## src/rtl/rotame_pkg.sv

```systemverilog
// rotame_pkg: rotation mode encodings, channel scheduler states and mode helpers
package rotame_pkg;
  localparam logic [3:0] MODE_R90  = 4'b0001;
  localparam logic [3:0] MODE_R180 = 4'b0010;
  localparam logic [3:0] MODE_R270 = 4'b0100;
  localparam logic [3:0] MODE_NONE = 4'b1000;
  typedef enum logic [1:0] {IDLE, ARM_WR, WR_FRAME, ARM_RD} state_e;
  function automatic logic is_onehot4(input logic [3:0] m);
    return m inside {MODE_R90, MODE_R180, MODE_R270, MODE_NONE};
  endfunction
  function automatic logic is_quarter(input logic [3:0] m);
    return m inside {MODE_R90, MODE_R270};
  endfunction
endpackage

```

## src/rtl/rotame_para_sched_if.sv

```systemverilog
// rotame_para_sched_if: per-channel mode request, frame syncs and committed write/read parameters
interface rotame_para_sched_if #(
  parameter int NUM_CH      = 2,
  parameter int DIM_W       = 11,
  parameter int ADDR_W      = 28,
  parameter int BURST_SHIFT = 3
);
  logic [4*NUM_CH-1:0]                   mode_req;
  logic [DIM_W*NUM_CH-1:0]               s_width;
  logic [DIM_W*NUM_CH-1:0]               s_height;
  logic [NUM_CH-1:0]                     wr_vsync;
  logic [NUM_CH-1:0]                     rd_vsync;
  logic [4*NUM_CH-1:0]                   mode_wr;
  logic [4*NUM_CH-1:0]                   mode_rd;
  logic [DIM_W*NUM_CH-1:0]               t_width_wr;
  logic [DIM_W*NUM_CH-1:0]               t_height_wr;
  logic [DIM_W*NUM_CH-1:0]               t_width_rd;
  logic [DIM_W*NUM_CH-1:0]               t_height_rd;
  logic [ADDR_W*NUM_CH-1:0]              addr_max_wr;
  logic [ADDR_W*NUM_CH-1:0]              addr_max_rd;
  logic [(DIM_W-BURST_SHIFT)*NUM_CH-1:0] burst_len_wr;
  logic [(DIM_W-BURST_SHIFT)*NUM_CH-1:0] burst_len_rd;
  logic [NUM_CH-1:0]                     wr_vsync_out;
  logic [NUM_CH-1:0]                     rd_vsync_out;
  logic [NUM_CH-1:0]                     busy;
  logic [NUM_CH-1:0]                     err_mode;
  modport master (
    output mode_req, s_width, s_height, wr_vsync, rd_vsync,
    input  mode_wr, mode_rd, t_width_wr, t_height_wr, t_width_rd, t_height_rd,
           addr_max_wr, addr_max_rd, burst_len_wr, burst_len_rd,
           wr_vsync_out, rd_vsync_out, busy, err_mode
  );
  modport slave (
    input  mode_req, s_width, s_height, wr_vsync, rd_vsync,
    output mode_wr, mode_rd, t_width_wr, t_height_wr, t_width_rd, t_height_rd,
           addr_max_wr, addr_max_rd, burst_len_wr, burst_len_rd,
           wr_vsync_out, rd_vsync_out, busy, err_mode
  );
endinterface

```

## src/rtl/rotame_ch_sched.sv

```systemverilog
// rotame_ch_sched: one channel's frame-boundary mode scheduler and write/read parameter registers
module rotame_ch_sched
  import rotame_pkg::*;
#(
  parameter int DIM_W       = 11,
  parameter int ADDR_W      = 28,
  parameter int BURST_SHIFT = 3,
  parameter int VS_DLY      = 8
) (
  input  logic                     clk,
  input  logic                     rst,
  input  logic [3:0]               mode_req,
  input  logic [DIM_W-1:0]         s_width,
  input  logic [DIM_W-1:0]         s_height,
  input  logic                     wr_vsync,
  input  logic                     rd_vsync,
  output logic [3:0]               mode_wr,
  output logic [3:0]               mode_rd,
  output logic [DIM_W-1:0]         t_width_wr,
  output logic [DIM_W-1:0]         t_height_wr,
  output logic [DIM_W-1:0]         t_width_rd,
  output logic [DIM_W-1:0]         t_height_rd,
  output logic [ADDR_W-1:0]        addr_max_wr,
  output logic [ADDR_W-1:0]        addr_max_rd,
  output logic [DIM_W-BURST_SHIFT-1:0] burst_len_wr,
  output logic [DIM_W-BURST_SHIFT-1:0] burst_len_rd,
  output logic                     wr_vsync_out,
  output logic                     rd_vsync_out,
  output logic                     busy,
  output logic                     err_mode
);
  localparam int PW = 2 * DIM_W;
  localparam int BW = DIM_W - BURST_SHIFT;
  state_e             state_q, state_d;
  logic [3:0]         req_d0_q, req_d0_d, req_d1_q, req_d1_d;
  logic [VS_DLY-1:0]  wr_sr_q, wr_sr_d, rd_sr_q, rd_sr_d;
  logic [3:0]         mode_wr_q, mode_wr_d, mode_rd_q, mode_rd_d;
  logic [DIM_W-1:0]   tw_wr_q, tw_wr_d, th_wr_q, th_wr_d, tw_rd_q, tw_rd_d, th_rd_q, th_rd_d;
  logic [ADDR_W-1:0]  amax_wr_q, amax_wr_d, amax_rd_q, amax_rd_d;
  logic [BW-1:0]      bl_wr_q, bl_wr_d, bl_rd_q, bl_rd_d;
  logic               busy_q, busy_d, err_q, err_d, bad_vld_q, bad_vld_d;
  logic [3:0]         bad_q, bad_d;
  logic [3:0]         req;
  logic               stable, legal, new_req, wr_edge, rd_edge, commit, rd_upd, swap;
  always_comb begin
    req       = req_d1_q;
    stable    = req_d0_q == req_d1_q;
    legal     = is_onehot4(req);
    new_req   = stable && legal && req != mode_wr_q;
    wr_edge   = wr_sr_q[1] & ~wr_sr_q[0];
    rd_edge   = rd_sr_q[1] & ~rd_sr_q[0];
    req_d0_d  = mode_req;
    req_d1_d  = req_d0_q;
    wr_sr_d   = {wr_sr_q[VS_DLY-2:0], wr_vsync};
    rd_sr_d   = {rd_sr_q[VS_DLY-2:0], rd_vsync};
    state_d   = state_q;
    mode_wr_d = mode_wr_q;
    unique case (state_q)
      IDLE:     state_d = new_req ? ARM_WR : IDLE;
      ARM_WR: begin
        if (wr_edge && new_req) begin
          mode_wr_d = req;
          state_d   = WR_FRAME;
        end else if (stable && req == mode_wr_q) begin
          state_d = IDLE;
        end
      end
      WR_FRAME: state_d = new_req ? ARM_WR : (wr_edge ? ARM_RD : WR_FRAME);
      ARM_RD:   state_d = rd_edge ? IDLE : (new_req ? ARM_WR : ARM_RD);
      default:  state_d = IDLE;
    endcase
    // the reader only moves to the new mode after a full frame was written in it
    commit    = state_q == ARM_RD && rd_edge;
    mode_rd_d = commit ? mode_wr_q : mode_rd_q;
    rd_upd    = rd_edge && state_q != WR_FRAME;
    swap      = is_quarter(mode_rd_d);
    tw_wr_d   = wr_edge ? s_width : tw_wr_q;
    th_wr_d   = wr_edge ? s_height : th_wr_q;
    tw_rd_d   = rd_upd ? (swap ? s_height : s_width) : tw_rd_q;
    th_rd_d   = rd_upd ? (swap ? s_width : s_height) : th_rd_q;
    amax_wr_d = ADDR_W'(PW'(tw_wr_q) * PW'(th_wr_q));
    amax_rd_d = ADDR_W'(PW'(tw_rd_q) * PW'(th_rd_q));
    bl_wr_d   = tw_wr_q[DIM_W-1:BURST_SHIFT];
    bl_rd_d   = tw_rd_q[DIM_W-1:BURST_SHIFT];
    // one pulse per distinct illegal value; a legal request re-arms reporting
    err_d     = stable && !legal && !(bad_vld_q && req == bad_q);
    bad_d     = err_d ? req : bad_q;
    bad_vld_d = (stable && legal) ? 1'b0 : (err_d || bad_vld_q);
    busy_d    = state_d != IDLE;
  end
  always_ff @(posedge clk) begin
    if (rst) begin
      state_q   <= IDLE;
      req_d0_q  <= MODE_NONE;
      req_d1_q  <= MODE_NONE;
      wr_sr_q   <= '0;
      rd_sr_q   <= '0;
      mode_wr_q <= MODE_NONE;
      mode_rd_q <= MODE_NONE;
      tw_wr_q   <= '0;
      th_wr_q   <= '0;
      tw_rd_q   <= '0;
      th_rd_q   <= '0;
      amax_wr_q <= '0;
      amax_rd_q <= '0;
      bl_wr_q   <= '0;
      bl_rd_q   <= '0;
      busy_q    <= 1'b0;
      err_q     <= 1'b0;
      bad_q     <= '0;
      bad_vld_q <= 1'b0;
    end else begin
      state_q   <= state_d;
      req_d0_q  <= req_d0_d;
      req_d1_q  <= req_d1_d;
      wr_sr_q   <= wr_sr_d;
      rd_sr_q   <= rd_sr_d;
      mode_wr_q <= mode_wr_d;
      mode_rd_q <= mode_rd_d;
      tw_wr_q   <= tw_wr_d;
      th_wr_q   <= th_wr_d;
      tw_rd_q   <= tw_rd_d;
      th_rd_q   <= th_rd_d;
      amax_wr_q <= amax_wr_d;
      amax_rd_q <= amax_rd_d;
      bl_wr_q   <= bl_wr_d;
      bl_rd_q   <= bl_rd_d;
      busy_q    <= busy_d;
      err_q     <= err_d;
      bad_q     <= bad_d;
      bad_vld_q <= bad_vld_d;
    end
  end
  assign mode_wr      = mode_wr_q;
  assign mode_rd      = mode_rd_q;
  assign t_width_wr   = tw_wr_q;
  assign t_height_wr  = th_wr_q;
  assign t_width_rd   = tw_rd_q;
  assign t_height_rd  = th_rd_q;
  assign addr_max_wr  = amax_wr_q;
  assign addr_max_rd  = amax_rd_q;
  assign burst_len_wr = bl_wr_q;
  assign burst_len_rd = bl_rd_q;
  assign wr_vsync_out = wr_sr_q[VS_DLY-1];
  assign rd_vsync_out = rd_sr_q[VS_DLY-1];
  assign busy         = busy_q;
  assign err_mode     = err_q;
endmodule

```

## src/rtl/rotame_para_sched.sv

```systemverilog
// rotame_para_sched: NUM_CH independent frame-boundary rotation mode schedulers packed onto one bus
module rotame_para_sched
  import rotame_pkg::*;
#(
  parameter int NUM_CH      = 2,
  parameter int DIM_W       = 11,
  parameter int ADDR_W      = 28,
  parameter int BURST_SHIFT = 3,
  parameter int VS_DLY      = 8
) (
  input logic                  clk,
  input logic                  rst,
  rotame_para_sched_if.slave   bus
);
  localparam int BW = DIM_W - BURST_SHIFT;
  logic [NUM_CH-1:0][3:0]        mode_wr, mode_rd;
  logic [NUM_CH-1:0][DIM_W-1:0]  tw_wr, th_wr, tw_rd, th_rd;
  logic [NUM_CH-1:0][ADDR_W-1:0] amax_wr, amax_rd;
  logic [NUM_CH-1:0][BW-1:0]     bl_wr, bl_rd;
  logic [NUM_CH-1:0]             wvo, rvo, busy, err;
  for (genvar i = 0; i < NUM_CH; i++) begin : g_ch
    rotame_ch_sched #(
      .DIM_W(DIM_W), .ADDR_W(ADDR_W), .BURST_SHIFT(BURST_SHIFT), .VS_DLY(VS_DLY)
    ) u_ch (
      .clk          (clk),
      .rst          (rst),
      .mode_req     (bus.mode_req[4*i +: 4]),
      .s_width      (bus.s_width[DIM_W*i +: DIM_W]),
      .s_height     (bus.s_height[DIM_W*i +: DIM_W]),
      .wr_vsync     (bus.wr_vsync[i]),
      .rd_vsync     (bus.rd_vsync[i]),
      .mode_wr      (mode_wr[i]),
      .mode_rd      (mode_rd[i]),
      .t_width_wr   (tw_wr[i]),
      .t_height_wr  (th_wr[i]),
      .t_width_rd   (tw_rd[i]),
      .t_height_rd  (th_rd[i]),
      .addr_max_wr  (amax_wr[i]),
      .addr_max_rd  (amax_rd[i]),
      .burst_len_wr (bl_wr[i]),
      .burst_len_rd (bl_rd[i]),
      .wr_vsync_out (wvo[i]),
      .rd_vsync_out (rvo[i]),
      .busy         (busy[i]),
      .err_mode     (err[i])
    );
  end
  assign bus.mode_wr      = mode_wr;
  assign bus.mode_rd      = mode_rd;
  assign bus.t_width_wr   = tw_wr;
  assign bus.t_height_wr  = th_wr;
  assign bus.t_width_rd   = tw_rd;
  assign bus.t_height_rd  = th_rd;
  assign bus.addr_max_wr  = amax_wr;
  assign bus.addr_max_rd  = amax_rd;
  assign bus.burst_len_wr = bl_wr;
  assign bus.burst_len_rd = bl_rd;
  assign bus.wr_vsync_out = wvo;
  assign bus.rd_vsync_out = rvo;
  assign bus.busy         = busy;
  assign bus.err_mode     = err;
endmodule

```

## src/flat_wrapper.sv

```systemverilog
// flat-port wrapper written by rule: the top's interface ports become plain ports
module rotame_para_sched_flat import rotame_pkg::*;
#(
  parameter int NUM_CH      = 2,
  parameter int DIM_W       = 11,
  parameter int ADDR_W      = 28,
  parameter int BURST_SHIFT = 3,
  parameter int VS_DLY      = 8
)
  (clk, rst, bus_mode_req, bus_s_width, bus_s_height, bus_wr_vsync, bus_rd_vsync, bus_mode_wr, bus_mode_rd, bus_t_width_wr, bus_t_height_wr, bus_t_width_rd, bus_t_height_rd, bus_addr_max_wr, bus_addr_max_rd, bus_burst_len_wr, bus_burst_len_rd, bus_wr_vsync_out, bus_rd_vsync_out, bus_busy, bus_err_mode);
  rotame_para_sched_if #(.NUM_CH(NUM_CH), .DIM_W(DIM_W), .ADDR_W(ADDR_W), .BURST_SHIFT(BURST_SHIFT)) bus_i ();
  input logic clk;
  input logic rst;
  input wire logic [$bits(bus_i.mode_req)-1:0] bus_mode_req;
  input wire logic [$bits(bus_i.s_width)-1:0] bus_s_width;
  input wire logic [$bits(bus_i.s_height)-1:0] bus_s_height;
  input wire logic [$bits(bus_i.wr_vsync)-1:0] bus_wr_vsync;
  input wire logic [$bits(bus_i.rd_vsync)-1:0] bus_rd_vsync;
  output wire logic [$bits(bus_i.mode_wr)-1:0] bus_mode_wr;
  output wire logic [$bits(bus_i.mode_rd)-1:0] bus_mode_rd;
  output wire logic [$bits(bus_i.t_width_wr)-1:0] bus_t_width_wr;
  output wire logic [$bits(bus_i.t_height_wr)-1:0] bus_t_height_wr;
  output wire logic [$bits(bus_i.t_width_rd)-1:0] bus_t_width_rd;
  output wire logic [$bits(bus_i.t_height_rd)-1:0] bus_t_height_rd;
  output wire logic [$bits(bus_i.addr_max_wr)-1:0] bus_addr_max_wr;
  output wire logic [$bits(bus_i.addr_max_rd)-1:0] bus_addr_max_rd;
  output wire logic [$bits(bus_i.burst_len_wr)-1:0] bus_burst_len_wr;
  output wire logic [$bits(bus_i.burst_len_rd)-1:0] bus_burst_len_rd;
  output wire logic [$bits(bus_i.wr_vsync_out)-1:0] bus_wr_vsync_out;
  output wire logic [$bits(bus_i.rd_vsync_out)-1:0] bus_rd_vsync_out;
  output wire logic [$bits(bus_i.busy)-1:0] bus_busy;
  output wire logic [$bits(bus_i.err_mode)-1:0] bus_err_mode;
  assign bus_i.mode_req = bus_mode_req;
  assign bus_i.s_width = bus_s_width;
  assign bus_i.s_height = bus_s_height;
  assign bus_i.wr_vsync = bus_wr_vsync;
  assign bus_i.rd_vsync = bus_rd_vsync;
  assign bus_mode_wr = bus_i.mode_wr;
  assign bus_mode_rd = bus_i.mode_rd;
  assign bus_t_width_wr = bus_i.t_width_wr;
  assign bus_t_height_wr = bus_i.t_height_wr;
  assign bus_t_width_rd = bus_i.t_width_rd;
  assign bus_t_height_rd = bus_i.t_height_rd;
  assign bus_addr_max_wr = bus_i.addr_max_wr;
  assign bus_addr_max_rd = bus_i.addr_max_rd;
  assign bus_burst_len_wr = bus_i.burst_len_wr;
  assign bus_burst_len_rd = bus_i.burst_len_rd;
  assign bus_wr_vsync_out = bus_i.wr_vsync_out;
  assign bus_rd_vsync_out = bus_i.rd_vsync_out;
  assign bus_busy = bus_i.busy;
  assign bus_err_mode = bus_i.err_mode;
  rotame_para_sched #(.NUM_CH(NUM_CH), .DIM_W(DIM_W), .ADDR_W(ADDR_W), .BURST_SHIFT(BURST_SHIFT), .VS_DLY(VS_DLY)) u_core (.clk(clk), .rst(rst), .bus(bus_i));
endmodule
```

## config.mk

```make
export PLATFORM = asap7
export DESIGN_NAME = rotame_para_sched_flat
export DESIGN_NICKNAME = d
export VERILOG_FILES = /design/src/rtl/rotame_pkg.sv /design/src/rtl/rotame_para_sched_if.sv /design/src/rtl/rotame_ch_sched.sv /design/src/rtl/rotame_para_sched.sv /design/src/flat_wrapper.sv
export SDC_FILE = /design/constraint.sdc
export NUM_CORES = 2
export LEC_CHECK = 0
export BUFFER_PORTS_ARGS = -buffer_cell BUFx2_ASAP7_75t_R
export CORE_MARGIN = 1
export CORE_UTILIZATION = 49
export CORNER = BC
export DETAILED_ROUTE_END_ITERATION = 10
export GPL_TIMING_DRIVEN = 0
export PLACE_DENSITY = 0.66
export SLEW_MARGIN = 15
export SYNTH_ARGS = -nofsm -noshare
export SYNTH_HDL_FRONTEND = slang
export SYNTH_SLANG_ARGS = --single-unit
export TNS_END_PERCENT = 30
```

## constraint.sdc

```tcl
# times in ps, capacitances in fF
create_clock -name clk -period 1475 [get_ports clk]
set_input_delay 442.5 -clock clk [delete_from_list [all_inputs] [get_ports clk]]
set_output_delay 442.5 -clock clk [all_outputs]
set_load 5 [all_outputs]
```

==> flow_summary.yaml <==
synthesis:
  ys_top_cells_by_count: "INVx1, NOR2x1, FAx1"
  synth_flop_cell: "DFFHQNx1"
  syn_area_sq_um: 391
  async_flop_share: 0
  synth_most_common_cell: "INVx1"
  ys_warn_count: 1
  syn_inst: 3385
  synth_top_cell_by_area: "DFFHQNx1"
  yosysTopAreaCellShare: 0.216
  synth_cell_types: 48
  synth_seq_cells: 290
  yosys-top-cells-area: "DFFHQNx1, FAx1, NOR2x1, INVx1, XNOR2x2"
  synth-seq-area-share: 0.216
  syn_area_per_cell_sq_um: 0.116
route:
  drc: 0
  routed_wl_microns: 9080
  num_vias: 27500
  antenna_left: 0
  avgViaCountPerCell: 6.88
  drtIter0Drc: 674
  firstDrtPassIters: 4
  wl_per_cell_microns: 2.27
power_and_ir_drop:
  p_leak_nw: 305
  ir_worst_vdd_uv: 1320
  powerDensity_nw_per_um2: 1730
  power.total_uw: 742
finish:
  diodes: 0
  fin_util: 0.543
  drive_gt1_frac: 0.377
  area_growth_pct: 9.80
  fill_cells: 4503
  finalNetCount: 4083
critical_path:
  slowest_stage: "DFFHQNx1"
  reg2reg_to: "u_core.g_ch[0].u_ch.addr_max_rd[21]"
  reg2reg_setup_slack_ps: 869
  arrival_ps: 203
  timing.rr.start: "u_core.g_ch[0].u_ch.t_width_rd[2]"
  crit_type: "flip-flop to output pin"
  critPathBufInv: 3
  required_ps: 1033
  end_kind: "output pin"
  cp_cell_sequence: "BUFx2 -> INVx1 -> BUFx2"
  cp_top_family: "buffers and inverters"
  reg2regPathDepth: 20
  critPathLaunchType: "flip-flop"
  cp_max_fo: 10
  crit_path_frequent_cell: "BUFx2"
  slowest_delay_ps: 55
min_path:
  min_to: "u_core.g_ch[0].u_ch.rd_sr_q[3]"
  hp-start: "u_core.g_ch[0].u_ch.rd_sr_q[2]"
  min_path_type: "flip-flop to flip-flop"
  hold_depth: 1
global_routing:
  grt_pass1_vias: 25500
  grt-ovfl-total: 0
  grt_use_total: 0.119
  grt_first_pass_wirelength_microns: 13900
  grt_max_degree: 25
sta:
  worst_slack_ps: 830
  clock.fmax_mhz: 1550
  report.final.hold_viol_count: 0
  final.setup_skew_ps: 6.41
  rsz0062_at_grt: "false"
  layout_worst_path_cycle_share: 0.437
  min_period_ps: 645
  slew_violations: 0
  fin_setup_tns_ps: 0
  tightest_slew_ps: 117
  slew_headroom: 0.633
  final-setup-viol-count: 0
clocking:
  clk_latency_ps: 71
  post-cts-setup-buffers: 0
  cts-resized-gates: 0
  cts-root-buf: "BUFx8"
  path_clk_slew_ps: 14
  htreeDepth: 1
  holdBufCountCts: 0
  cts_tree: "done"
  clock_path_buffers: 3
  numCtsBuffers: 19
  clock_sinks: 290
run:
  maxCapViolCount: 0
floorplan:
  fp.dieH_microns: 30.3
  start_util: 0.494
  core_sq_um: 792
  fp.dieW_microns: 30.3
  dieArea_sq_um: 916
  ios: 314
  rows: 104
placed_design:
  pre_cts_slack_ps: 847
  dpl.hpwl_microns: 7380
  place_congestion: 0.596
  io_buffers: 288
run_status:
  status: "complete, no violations"
-- power by group --
| group | internal (mW) | switching [mW] |
|---|---|---|
| sequential | 0.310 | 0.00820 |
| combinational | 0.0627 | 0.0960 |
| clock | 0.141 | 0.124 |
-- stage by stage --
| step | cells | cell area [sq um] | hold WS [ps] |
|---|---|---|---|
| after floorplan | 3408 | 392 | 32.8 |
| after global placement | 3957 | 421 | 33.0 |
| after detailed placement | 3957 | 421 | 33.0 |
| after CTS | 3991 | 430 | 27.7 |
| after global routing | 3991 | 430 | 27.9 |
| final | 3991 | 430 | 27.9 |
-- final cells by class --
| class | instances | area [sq um] | share of cell area |
|---|---|---|---|
| tie | 24 | 1.05 | 0.00244 |
| clock buffer | 25 | 7.07 | 0.0165 |
| sequential | 290 | 84.6 | 0.197 |
| timing repair buffer | 288 | 21.0 | 0.0489 |
| clock inverter | 9 | 1.66 | 0.00387 |
| multi-input combinational | 2135 | 258 | 0.600 |
| inverter | 732 | 32.0 | 0.0746 |
| buffer | 227 | 16.7 | 0.0388 |
| tap | 261 | 7.61 | 0.0177 |
-- cell usage in the layout (no fill, tap or decap), types with 16 or more instances in the layout --
| cell type | n |
|---|---|
| NAND2x1 | 97 |
| OAI21x1 | 17 |
| MAJx2 | 57 |
| INVx1 | 730 |
| OA211x2 | 190 |
| AO21x1 | 152 |
| OR4x1 | 28 |
| DFFHQNx1 | 290 |
| FAx1 | 308 |
| AND3x1 | 20 |
| TIELOx1 | 24 |
| AND2x2 | 159 |
| XOR2x2 | 110 |
| NOR2x1 | 514 |
| OA21x2 | 45 |
| BUFx2 | 512 |
| XNOR2x2 | 156 |
| OR2x2 | 117 |
| OR3x1 | 53 |
| BUFx16f | 16 |
-- logic make-up (layout without fill, tap and decap cells) --
family / Yosys count / count (layout) / synth area share
compound gates: 472 / 472 / 0.133
simple gates: 1019 / 1019 / 0.232
flops: 290 / 290 / 0.216
other cells: 1 / 24 / 0.000112
fa+ha+maj: 365 / 365 / 0.180
buf+inv: 959 / 1281 / 0.124
xor+xnor: 279 / 279 / 0.115
-- sequential cells by signal, summed over array words and instances (netlist names) --
register and flops:
u_core.g_ch.u_ch.bad_q 8, u_core.g_ch.u_ch.addr_max_wr 44, u_core.g_ch.u_ch.state_q 4, u_core.g_ch.u_ch.mode_rd 8, u_core.g_ch.u_ch.addr_max_rd 44, u_core.g_ch.u_ch.busy 2, u_core.g_ch.u_ch.rd_sr_q 16, u_core.g_ch.u_ch.req 8
u_core.g_ch.u_ch.err_mode 2, u_core.g_ch.u_ch.bad_vld_q 2, u_core.g_ch.u_ch.req_d0_q 8, u_core.g_ch.u_ch.burst_len_rd 16, u_core.g_ch.u_ch.t_height_wr 22, u_core.g_ch.u_ch.t_width_wr 22, u_core.g_ch.u_ch.t_width_rd 22, u_core.g_ch.u_ch.mode_wr 8
u_core.g_ch.u_ch.burst_len_wr 16, u_core.g_ch.u_ch.wr_sr_q 16, u_core.g_ch.u_ch.t_height_rd 22
-- worst max path at each step --
stage | from | cells past startpoint | slack, ps | endpoint
finish | u_core.g_ch[0].u_ch.t_width_rd[8] | 3 | 830 | bus_t_width_rd[8]
global route | u_core.g_ch[0].u_ch.t_width_rd[8] | 3 | 823 | bus_t_width_rd[8]
CTS | u_core.g_ch[1].u_ch.t_width_rd[6] | 3 | 825 | bus_t_width_rd[17]
detailed placement | rst | 5 | 847 | u_core.g_ch[0].u_ch.t_height_wr[0]
global placement | rst | 5 | 849 | u_core.g_ch[0].u_ch.t_height_wr[0]
floorplan | rst | 5 | 912 | u_core.g_ch[0].u_ch.t_height_wr[0]
-- worst register-to-register path, delay by kind of cell (launching register included) --
family	cells	stage delay (ps)
buffers and inverters	5	97
flip-flops	1	55
AO/OA/AOI/OAI	4	89
adder cells (fa/ha/maj)	6	231
AND/OR/NAND/NOR	5	119
-- routing by layer --
| layer | part of all wire | wire length, microns | global-route usage | up-vias |
|---|---|---|---|---|
| M1 | - | - | - | 10200 |
| M2 | 0.37 | 3320 | 0.276 | 15500 |
| M3 | 0.50 | 4530 | 0.250 | 1582 |
| M4 | 0.11 | 970 | 0.0305 | 213 |
| M5 | 0.028 | 250 | 0.0210 | 0 |
| M6 | 0 | 0 | 0 | 0 |
| M7 | 0 | 0 | 0 | - |
Note: power is estimated with default switching activity, not from simulation.
